### src/rtl/sipo_pkg.sv
// sipo_pkg: shared defaults and sizing helper for the serial-in/parallel-out deserialiser.
package sipo_pkg;
  localparam int WIDTH_DEF = 8;
  localparam bit MSB_FIRST_DEF = 1'b1;
  function automatic int cnt_w(input int width);
    return ($clog2(width) > 1) ? $clog2(width) : 1;
  endfunction
endpackage

### src/rtl/sipo_deser.sv
// sipo_deser: parametrised serial-in/parallel-out deserialiser with valid/ready output and sticky overrun.
module sipo_deser
  import sipo_pkg::*;
#(
  parameter int WIDTH     = WIDTH_DEF,
  parameter bit MSB_FIRST = MSB_FIRST_DEF
) (
  input  logic                      clk,
  input  logic                      rst,
  input  logic                      clr,
  input  logic                      serial_in,
  input  logic                      shift_en,
  output logic [WIDTH-1:0]          parallel_out,
  output logic                      out_valid,
  input  logic                      out_ready,
  output logic [cnt_w(WIDTH)-1:0]   bit_cnt,
  output logic                      overrun
);
  localparam int CW = cnt_w(WIDTH);
  logic [WIDTH-1:0] r_sreg, r_pout, w_shifted;
  logic [CW-1:0]    r_cnt;
  logic             r_valid, r_ovr, w_done, w_accept;
  generate
    if (MSB_FIRST) begin : g_msb
      assign w_shifted = {r_sreg[WIDTH-2:0], serial_in};
    end else begin : g_lsb
      assign w_shifted = {serial_in, r_sreg[WIDTH-1:1]};
    end
  endgenerate
  assign w_done   = shift_en && (r_cnt == CW'(WIDTH - 1));
  // A completing word may replace one that is being consumed in the same cycle.
  assign w_accept = w_done && (!r_valid || out_ready);
  always_ff @(posedge clk or negedge rst) begin
    if (!rst) begin
      r_sreg  <= '0;
      r_cnt   <= '0;
      r_pout  <= '0;
      r_valid <= 1'b0;
      r_ovr   <= 1'b0;
    end else if (clr) begin
      r_sreg  <= '0;
      r_cnt   <= '0;
      r_pout  <= '0;
      r_valid <= 1'b0;
      r_ovr   <= 1'b0;
    end else begin
      if (shift_en) begin
        r_sreg <= w_shifted;
        r_cnt  <= w_done ? '0 : r_cnt + CW'(1);
      end
      if (w_accept) begin
        r_pout  <= w_shifted;
        r_valid <= 1'b1;
      end else if (w_done) begin
        r_ovr <= 1'b1;
      end else if (r_valid && out_ready) begin
        r_valid <= 1'b0;
      end
    end
  end
  assign parallel_out = r_pout;
  assign out_valid    = r_valid;
  assign bit_cnt      = r_cnt;
  assign overrun      = r_ovr;
endmodule

### config.mk
export PLATFORM = ihp-sg13g2
export DESIGN_NAME = sipo_deser
export DESIGN_NICKNAME = d
export VERILOG_FILES = /design/src/rtl/sipo_pkg.sv /design/src/rtl/sipo_deser.sv
export SDC_FILE = /design/constraint.sdc
export NUM_CORES = 1
export LEC_CHECK = 0
export BUFFER_PORTS_ARGS = -buffer_cell sg13g2_buf_2
export CORE_AREA = 22 22 85 88
export CTS_CLUSTER_DIAMETER = 150
export DETAILED_ROUTE_END_ITERATION = 12
export DIE_AREA = 0 0 107 110
export MAX_ROUTING_LAYER = Metal4
export PLACE_DENSITY = 0.66
export SLEW_MARGIN = 20
export SYNTH_ARGS = -nofsm -noshare
export SYNTH_HDL_FRONTEND = slang
export SYNTH_SLANG_ARGS = --single-unit
export TNS_END_PERCENT = 1
### constraint.sdc
create_clock -name clk -period 0.9 [get_ports clk]
set_input_delay 0.09 -clock clk [delete_from_list [all_inputs] [get_ports clk]]
set_output_delay 0.09 -clock clk [all_outputs]
set_load 0.02 [all_outputs]
=== After elaboration in Yosys (flattened, before gate mapping) ===
Index checks and enable logic that the tools add are counted.

* $add $sub $neg: 1
* Equality and inequality tests: 3
* Multiplexer cells: 14
* Reduce and logical (&&, ||, !) cells: 11

{| class="wikitable"
|+ Operators with widths
! cell !! number
|-
| two-way mux 8 bit || 2
|-
| two-way mux 7 bit || 2
|-
| two-way mux 3 bit || 3
|-
| two-way mux 1 bit || 7
|-
| nonzero test 2 bit || 3
|-
| AND reduction 2 bit || 2
|-
| adder 3 x 1 -> 3 bit, second input constant || 1
|-
| == test 3 bit, second input constant || 1
|-
| logical AND 1 bit || 3
|-
| != test 3 x 2 -> 1 bit, second input constant || 1
|-
| nonzero test 3 bit || 1
|-
| != test 2 bit, second input constant || 1
|-
| logical NOT 1 bit || 1
|-
| logical OR 1 bit || 1
|}

* Flip-flop bits (word level): 20
* Output and inout bits: 13

=== Longest topological paths before layout ===
Gate-level depths: netlist of the first run.

* Depth after elaboration: 5
* Mapped depth: 5
* Depth with buffers taken out: 3

=== Worst setup path after synthesis of the first run ===
No wires, ideal clock.

* Path type: register -> register
* From: register r_cnt[0] (netlist: bit_cnt[0])
* To: register r_pout[7] (netlist: parallel_out[7])
* Library setup time: 0.122 ns
* Data arrival time: 0.786 ns
* Slack: -0.008 ns
* Cell stages (with the launch flop): 5
* Buffers on the path: 1
* Cell sequence: dfrbpq_1 nand4_1 nor2b_2 buf_8 mux2_1

* Longest elaborated chain between the ends: 4

{| class="wikitable"
|+ RTL lines
! item !! line !! RTL
|-
| start: declaration || sipo_deser.sv:21 || <nowiki>logic [CW-1:0] r_cnt;</nowiki>
|-
| start signal: assignment || sipo_deser.sv:49 || <nowiki>r_cnt <= w_done ? '0 : r_cnt + CW'(1);</nowiki>
|-
| == test 3 bit || sipo_deser.sv:30 || <nowiki>assign w_done = shift_en && (r_cnt == CW'(WIDTH - 1));</nowiki>
|-
| logical AND 1 bit || sipo_deser.sv:30 ||
|-
| logical AND 1 bit || sipo_deser.sv:32 || <nowiki>assign w_accept = w_done && (!r_valid || out_ready);</nowiki>
|-
| nonzero test 2 bit (no line) || -- ||
|-
| end signal: assignment || sipo_deser.sv:52 || <nowiki>r_pout <= w_shifted;</nowiki>
|-
| end: declaration || sipo_deser.sv:20 || <nowiki>logic [WIDTH-1:0] r_sreg, r_pout, w_shifted;</nowiki>
|}

Every way passes these cells.
A chain may end at the register's enable or synchronous reset.

=== Final worst setup path of the first run ===
* From: register r_cnt[0] (netlist: bit_cnt[0])
* To: register r_pout[6] (netlist: parallel_out[6])

Same word-level chain as after synthesis.

==> results.toml, run 1 <==
[route]
drc = 0
first_pass_iters = 4
wl_mm = 2.64
wl_per_cell_um = 22.0
vias = 642
ant_nets = 0
drt-initial-drc-count = 25
avgViaCountPerCell = 5.35

[cts]
cts_hold_buf = 0
cts_buffer_depth = 2
htreeDepth = 2
path_clk_slew_ns = 0.06
cts_resized = 0
postCtsSetupBuffers = 0
root_buffer = "buf_2"
clock-sinks = 20
clk_latency_ns = 0.20
cts_buffers = 5
cts_tree = "done"

[hold_path]
min_path_cells = 3
hp-start = "serial_in"
hold_path_class = "in2reg"
whs_endpoint = "r_sreg[0]"

[sta]
finalSetupTns_ns = 0
slew_headroom_pct = 94.5
max_freq_mhz = 1250
hold-worst-slack_ns = 0.0802
setup_slack_ns = 0.100
finalCritPeriodShare_pct = 88.8
slew_violations = 0
clock_skew_ns = 0.00948
hold_violations = 0
rsz0062_at_grt = "false"
max_slew.worst_pin.slew_ns = 0.138
setup_violations = 0
final.min_clock_period_ns = 0.800
drv_fanout = 0

[synthesis]
syn_avg_cell_area_um2 = 19.5
synth_compound_area_share_pct = 4.88
synth.area.mux_share_pct = 8.67
synthXorXnorAreaFrac_pct = 2.60
synth_comb_area_leader = "simple AND/OR/NAND/NOR gates"
syn_area_mm2 = 0.00167
synth_cell_types = 17
netlist_instances = 86
synthSimpleGateAreaFrac_pct = 20.3
syn_nets = 92
synth_seq_area_share_pct = 58.5
ys_seq_elements = 20
synth_warnings = 1

[worst_setup_path]
r2r_start = "bit_cnt[0]"
cp.required_ns = 0.98
r2r-end = "parallel_out[6]"
rr_worst_depth = 4
worst_setup_path_end_kind = "flip-flop"
startpoint_type = "flip-flop"
crit_fanout = 8
rrSetupSlack_ns = 0.10
path_class = "reg2reg"
cp.arrival_ns = 0.88

[placed_design]
numPlacedInstances = 112
io_buffers = 18
placed_area_mm2 = 0.00189
pre_cts_slack_ns = 0.109
dp_hpwl_mm = 2.07
gp_congestion = 0.602

[grt]
grt_max_degree = 9
grt_busiest_layer = "Metal2"
grt_use_metal3_pct = 5.86
metal2_usage_pct = 8.25
grt_pass1_wl_mm = 4.34
grt_overflow = 0
groute.usage.overall_pct = 4.80
grt_pass1_vias = 717
grtUsagemetal4_pct = 0
antenna_found_initial = 0

[floorplanning]
num_tap_cells = 0
ios = 19
core_mm2 = 0.00404
die_w_um = 107
chipHeight_um = 110
start_util_pct = 41.4
row_count = 17
die_area_mm2 = 0.0118

[finish]
design_area_mm2 = 0.00195
drive_gt1_share_pct = 25.8
antenna_cells = 0
fin_cells = 120
num-nets-final = 125
synthToLayoutAreaGrowth_pct = 16.7
utilization_pct = 48.4

[power]
leakage_nw = 137
peakVddDrop_v = 0.00406
power_density_mw_per_mm2 = 841
power_mw = 1.64

[flow_run]
drv_cap = 0

[outcome]
status = "finished clean"
==> critical path: stages, from the launching register on <==
cell and delay (ns):
dfrbpq_2 0.19, nand4_1 0.16, nor2b_2 0.09, buf_8 0.10, mux2_1 0.15
==> final cells by class <==
type                    instances  area, µm²
fillers                       248       2090
multi-input cells              59        610
flip-flops and latches         20        982
inverters                       1       5.44
clock buffers                   8       67.1
repair buffers                 32        290
==> synthesized netlist by cell type <==
master | n | area share, %
o21ai_1 | 1 | 0.54
xnor2_1 | 1 | 0.87
nor2b_2 | 1 | 0.76
nor2b_1 | 17 | 9.2
buf_1 | 2 | 0.87
buf_8 | 2 | 2.8
mux2_1 | 8 | 8.7
nand3_1 | 1 | 0.54
nand4_1 | 1 | 0.65
dfrbpq_1 | 20 | 59
nor2_1 | 3 | 1.3
buf_2 | 2 | 1.1
xor2_1 | 2 | 1.7
nand2_1 | 8 | 3.5
inv_1 | 1 | 0.33
a21oi_1 | 8 | 4.3
nand2b_1 | 8 | 4.3
==> layer usage <==
| metal | routed length, µm | vias to the layer above |
|---|---|---|
| Metal5 | 0 | - |
| Metal4 | 0 | 0 |
| Metal3 | 1220 | 0 |
| Metal2 | 1420 | 284 |
| Metal1 | - | 358 |
==> sequential cells by signal, summed over array words and instances (netlist names) <==
signal / count
out_valid: 1
bit_cnt: 3
overrun: 1
parallel_out: 8
r_sreg: 7
==> cells in the final DEF (no fill, tap or decap) <==
cell | Yosys | final
nor2b_1 | 17 | 17
inv_1 | 1 | 1
xnor2_1 | 1 | 1
nand2b_1 | 8 | 8
o21ai_1 | 1 | 1
mux2_1 | 8 | 8
nand4_1 | 1 | 1
buf_1 | 2 | 11
nor2_1 | 3 | 3
nand2_1 | 8 | 8
buf_8 | 2 | 1
nor2b_2 | 1 | 1
nand3_1 | 1 | 1
dfrbpq_1 | 20 | 19
xor2_1 | 2 | 2
buf_2 | 2 | 28
dfrbpq_2 | 0 | 1
a21oi_1 | 8 | 8
==> logic make-up (layout without fill, tap and decap cells) <==
family                    after synthesis  after routing
AOI/OAI and AO/OA                       9              9
xor gates and xnor gates                3              3
buffers and inverters                   7             41
DFF                                    20             20
muxes                                   8              8
and+or+nand+nor                        39             39
==> report_power, final <==
group / internal (mW) / total (mW) / switching, mW
combinational: 0.0368 / 0.0861 / 0.0493
sequential: 1.21 / 1.21 / 0.00438
clock: 0.148 / 0.343 / 0.195
==> how the worst max path moves through the flow <==
stage	startpoint	to	slack (ns)
floorplan	bit_cnt[2]	parallel_out[7]	0.01
global placement	bit_cnt[0]	parallel_out[0]	0.13
detailed placement	bit_cnt[0]	parallel_out[6]	0.11
CTS	bit_cnt[0]	parallel_out[6]	0.1
global route	bit_cnt[2]	parallel_out[7]	0.03
finish	bit_cnt[0]	parallel_out[6]	0.10
Note: power is estimated with default switching activity, not from simulation.
==> run 2, diff against run 1 <==
--- a/config.mk
+++ b/config.mk
@@ -5,13 +5,12 @@
 export SDC_FILE = /design/constraint.sdc
 export NUM_CORES = 1
 export LEC_CHECK = 0
-export BUFFER_PORTS_ARGS = -buffer_cell sg13g2_buf_2
 export CORE_AREA = 22 22 85 88
 export CTS_CLUSTER_DIAMETER = 150
 export DETAILED_ROUTE_END_ITERATION = 12
 export DIE_AREA = 0 0 107 110
+export DONT_BUFFER_PORTS = 1
 export MAX_ROUTING_LAYER = Metal4
-export PLACE_DENSITY = 0.66
 export SLEW_MARGIN = 20
 export SYNTH_ARGS = -nofsm -noshare
 export SYNTH_HDL_FRONTEND = slang
==> results.toml, run 2 (synthesis results as in run 1) <==
[grt]
antenna_found_initial = 0
metal2_usage_pct = 6.86
grt_pass1_vias = 641
grt_pass1_wl_mm = 3.84
grt_use_metal3_pct = 5.76
grt_busiest_layer = "Metal2"
grtUsagemetal4_pct = 0
grt_overflow = 0
grt_max_degree = 19
groute.usage.overall_pct = 4.34

[power]
peakVddDrop_v = 0.00466
power_density_mw_per_mm2 = 883
leakage_nw = 143

[cts]
clk_latency_ns = 0.19
clock-sinks = 20
cts_tree = "done"
htreeDepth = 2
root_buffer = "buf_2"
cts_buffer_depth = 2
path_clk_slew_ns = 0.06
cts_buffers = 5
postCtsSetupBuffers = 0

[route]
vias = 612
drt-initial-drc-count = 17
avgViaCountPerCell = 5.94
drc = 0
wl_mm = 2.47
wl_per_cell_um = 24.0
ant_nets = 0
first_pass_iters = 4

[finish]
drive_gt1_share_pct = 8.74
layout_commonest_cell = "dfrbpq_1"
num-nets-final = 108
layout.area.seq_um2 = 982
largest_reg_flops = 8
design_area_mm2 = 0.00184
multi_input_area_um2 = 610
antenna_cells = 0
layout_common_cells = "dfrbpq_1, nor2b_1, buf_1"
fillers = 251
synthToLayoutAreaGrowth_pct = 9.64

[placed_design]
placed_area_mm2 = 0.00166
gp_congestion = 0.606
io_buffers = 0

[worst_setup_path]
startpoint = "rst"
r2r_start = "bit_cnt[0]"
crit_fanout = 8
rr_worst_depth = 4
cp.arrival_ns = 0.86
setup.worst_path.end = "parallel_out[6]"
rrSetupSlack_ns = 0.12
cp.required_ns = 0.94
worst_setup_path_end_kind = "async pin"
path_class = "in2async"
r2r-end = "parallel_out[1]"
startpoint_type = "input port"

[floorplanning]
core_mm2 = 0.00404
row_count = 17
die_w_um = 107
die_area_mm2 = 0.0118
ios = 19
chipHeight_um = 110
start_util_pct = 41.4
num_tap_cells = 0

[sta]
hold_violations = 0
final.min_clock_period_ns = 0.815
slew_violations = 0
finalCritPeriodShare_pct = 90.6
drv_fanout = 0
slew_headroom_pct = 91.0
rsz0062_at_grt = "false"
max_slew.worst_pin.slew_ns = 0.224
setup_violations = 0
max_freq_mhz = 1230
clock_skew_ns = 0.00935
hold-worst-slack_ns = 0.00824
finalSetupTns_ns = 0

[flow_run]
drv_cap = 0

[hold_path]
hold_path_class = "in2reg"

[outcome]
status = "finished clean"
[run 2: worst max-delay path: stages]
cell and delay [ns]:
dlygate4sd3_1 0.35, buf_1 0.21, buf_2 0.21
[run 2: power by group]
| part | switching [mW] | internal (mW) | total (mW) |
|---|---|---|---|
| sequential | 0.00408 | 1.21 | 1.21 |
| combinational | 0.0359 | 0.0337 | 0.0696 |
| clock | 0.190 | 0.148 | 0.338 |
| total | 0.230 | 1.39 | 1.62 |
[run 2: layout make-up]
cell class                 count  area share [%]
sequential                    20            53.5
timing repair buffer          15            9.39
inverter                       1           0.296
clock buffer                   8            3.66
multi-input combinational     59            33.2
[run 2: timing repair]
item                       4_1_cts  5_1_grt
setup endpoints to repair        0        8
hold buffers                     4        1
resized for setup                0        1
hold endpoints to repair        27        3
[run 2: metal layers]
layer	vias up	share of wire [%]	routed length, µm
Metal2	280	48	1180
Metal5	-	0	0
Metal4	0	0.97	24
Metal1	324	-	-
Metal3	8	51	1260
[run 2: how the worst min path moves through the flow]
stage             start          to  slack, ns  depth (start not counted)
4_1_cts        shift_en   r_sreg[2]      0.003                          2
3_5_place_dp        clr   r_sreg[0]       0.16                          1
2_1_floorplan       rst  bit_cnt[1]       0.19                          0
6_report       shift_en   r_sreg[4]      0.008                          2
5_1_grt        shift_en   r_sreg[4]      0.003                          2
3_3_place_gp        clr   r_sreg[0]       0.15                          1
[run 2: stage by stage]
stage	worst slack, ns	utilization, %	cells	power [mW]
2_1_floorplan	0.00996	-	86	1.28
3_3_place_gp	0.119	41.0	86	1.27
3_5_place_dp	0.112	41.0	86	1.27
4_1_cts	0.104	44.3	98	1.62
5_1_grt	0.0456	45.4	103	1.67
6_report	0.0850	45.4	103	1.62
==> run 3, diff against run 2 <==
--- a/config.mk
+++ b/config.mk
@@ -5,6 +5,7 @@
 export SDC_FILE = /design/constraint.sdc
 export NUM_CORES = 1
 export LEC_CHECK = 0
+export ABC_AREA = 1
 export CORE_AREA = 22 22 85 88
 export CTS_CLUSTER_DIAMETER = 150
 export DETAILED_ROUTE_END_ITERATION = 12
==> results.toml, run 3 <==
[outcome]
status = "finished, violations left"
violations = "fanout limit"

[finish]
synthToLayoutAreaGrowth_pct = 7.18
multi_input_area_um2 = 533
largest_reg_flops = 8
fin_cells = 98
fillers = 259
layout.area.seq_um2 = 980
drive_gt1_share_pct = 8.16
layout_commonest_cell = "dfrbpq_1"
num-nets-final = 106
antenna_cells = 0
layout_common_cells = "dfrbpq_1, nand3_1, nand2_1, nor2b_1, buf_1"

[worst_setup_path]
slowest_delay_ns = 0.67
rrSetupSlack_ns = 0.12
rr_worst_depth = 4
path_class = "in2async"
r2r_start = "bit_cnt[1]"
cp.arrival_ns = 0.76
timing.critical_path.slowest_stage_cell = "dlygate4sd3_1"
r2r-end = "bit_cnt[2]"
cp_cell_sequence = "dlygate4sd3_1"
startpoint_type = "input port"
cp_top_family = "buffers and inverters"
cp.required_ns = 0.83
crit_fanout = 17
crit_buf_inv = 1
worst_setup_path_end_kind = "async pin"

[synthesis]
synth_seq_area_share_pct = 61.5
netlist_top_cells_count = "dfrbpq_1, nand3_1, nand2_1, nor2b_1, inv_1"
synth_warnings = 1
synth_comb_area_leader = "simple AND/OR/NAND/NOR gates"
syn_nets = 91
synth_area_leader_cell = "dfrbpq_1"
syn_area_mm2 = 0.00159
synth_top_area_share_pct = 61.5
netlist_instances = 85
syn_avg_cell_area_um2 = 18.7
synthXorXnorAreaFrac_pct = 0
synth.area.top_cells = "dfrbpq_1, nand3_1, mux2_1, nor2b_1, nand2_1"
synth.area.mux_share_pct = 5.69
ys_seq_elements = 20
synth_compound_area_share_pct = 2.28
synth_ff_type = "dfrbpq_1"
synth_most_common_cell = "dfrbpq_1"
synth_cell_types = 15
synthSimpleGateAreaFrac_pct = 25.5

[placed_design]
numPlacedInstances = 89
gp_congestion = 0.565
io_buffers = 0
dp_hpwl_mm = 1.92

[sta]
final.min_clock_period_ns = 0.835
clock_skew_ns = 0.00426
rsz0062_at_grt = "false"
setup_violations = 0
max_slew.worst_pin.slew_ns = 0.475
finalCritPeriodShare_pct = 92.8
hold_violations = 0
slew_headroom_pct = 81.1
finalSetupTns_ns = 0
slew_violations = 0
drv_fanout = 1
max_freq_mhz = 1200
hold-worst-slack_ns = 0.0231

[route]
wl_mm = 2.56
wl_per_cell_um = 26.1
ant_nets = 0
first_pass_iters = 4
drt-initial-drc-count = 37
avgViaCountPerCell = 6.03
drc = 0
vias = 591

[hold_path]
hold_path_class = "in2reg"
whs_endpoint = "r_sreg[6]"
min_path_cells = 2
hp-start = "shift_en"

[grt]
grt_overflow = 0
antenna_found_initial = 0
grt_pass1_vias = 660
groute.usage.overall_pct = 4.78
grt_pass1_wl_mm = 4.23
grt_max_degree = 19

[cts]
clock-sinks = 20
clk_latency_ns = 0.19
cts_resized = 0
cts_buffers = 5
cts_tree = "done"
root_buffer = "buf_2"
cts_buffer_depth = 2
path_clk_slew_ns = 0.06
postCtsSetupBuffers = 0
htreeDepth = 2

[floorplanning]
row_count = 17
start_util_pct = 39.4
die_w_um = 107
chipHeight_um = 110
num_tap_cells = 0
die_area_mm2 = 0.0118
core_mm2 = 0.00404
ios = 19

[power]
peakVddDrop_v = 0.00448
power_density_mw_per_mm2 = 918
leakage_nw = 151

[flow_run]
drv_cap = 0
-- run 3: worst max-delay path by stage --
| stage | slack, ns | cells after the start | endpoint | from |
|---|---|---|---|---|
| 6_report | 0.06 | 1 | parallel_out[1] | rst |
| 3_3_place_gp | 0.17 | 4 | bit_cnt[2] | bit_cnt[1] |
| 2_1_floorplan | 0.16 | 5 | parallel_out[1] | bit_cnt[0] |
| 3_5_place_dp | 0.13 | 4 | bit_cnt[2] | bit_cnt[1] |
| 4_1_cts | 0.10 | 4 | bit_cnt[2] | bit_cnt[1] |
| 5_1_grt | 0.03 | 1 | parallel_out[4] | rst |
-- run 3: metrics by stage --
| stage | setup slack (ns) | cell area (µm²) | util, % | total power [mW] |
|---|---|---|---|---|
| after floorplan | 0.163 | 1590 | - | 1.28 |
| after global placement | 0.174 | 1600 | 39.5 | 1.28 |
| after detailed placement | 0.126 | 1600 | 39.5 | 1.28 |
| after CTS | 0.104 | 1690 | 41.9 | 1.57 |
| after global routing | 0.0272 | 1710 | 42.3 | 1.62 |
| final | 0.0649 | 1710 | 42.3 | 1.57 |
-- run 3: final cells by class --
type                       instances  share of cell area [%]
clock buffer                       5                    2.66
sequential                        20                    57.4
timing repair buffer              11                    6.80
inverter                           6                    1.91
multi-input combinational         56                    31.2
-- run 3: where the power goes --
part	switching, mW	internal, mW
clock	0.171	0.110
sequential	0.00400	1.21
combinational	0.0374	0.0303
-- run 3: cells by family (layout without fill, tap and decap cells) --
group,Yosys count,after routing
AND/OR/NAND/NOR,47,47
multiplexers,5,5
flip-flops,20,20
buffers and inverters,9,22
AO/OA/AOI/OAI,4,4
-- run 3: per-layer routing --
metal,vias to the layer above,global-route usage [%],wire length (µm)
Metal1,323,-,-
Metal2,266,9.35,1540
Metal3,2,4.94,1020
Metal4,0,0,2
Metal5,-,-,0
-- run 3: what timing repair did --
| action | CTS | global route |
|---|---|---|
| setup endpoints to repair | 0 | 0 |
| hold buffers | 3 | 1 |
| endpoints found under the hold margin | 9 | 17 |
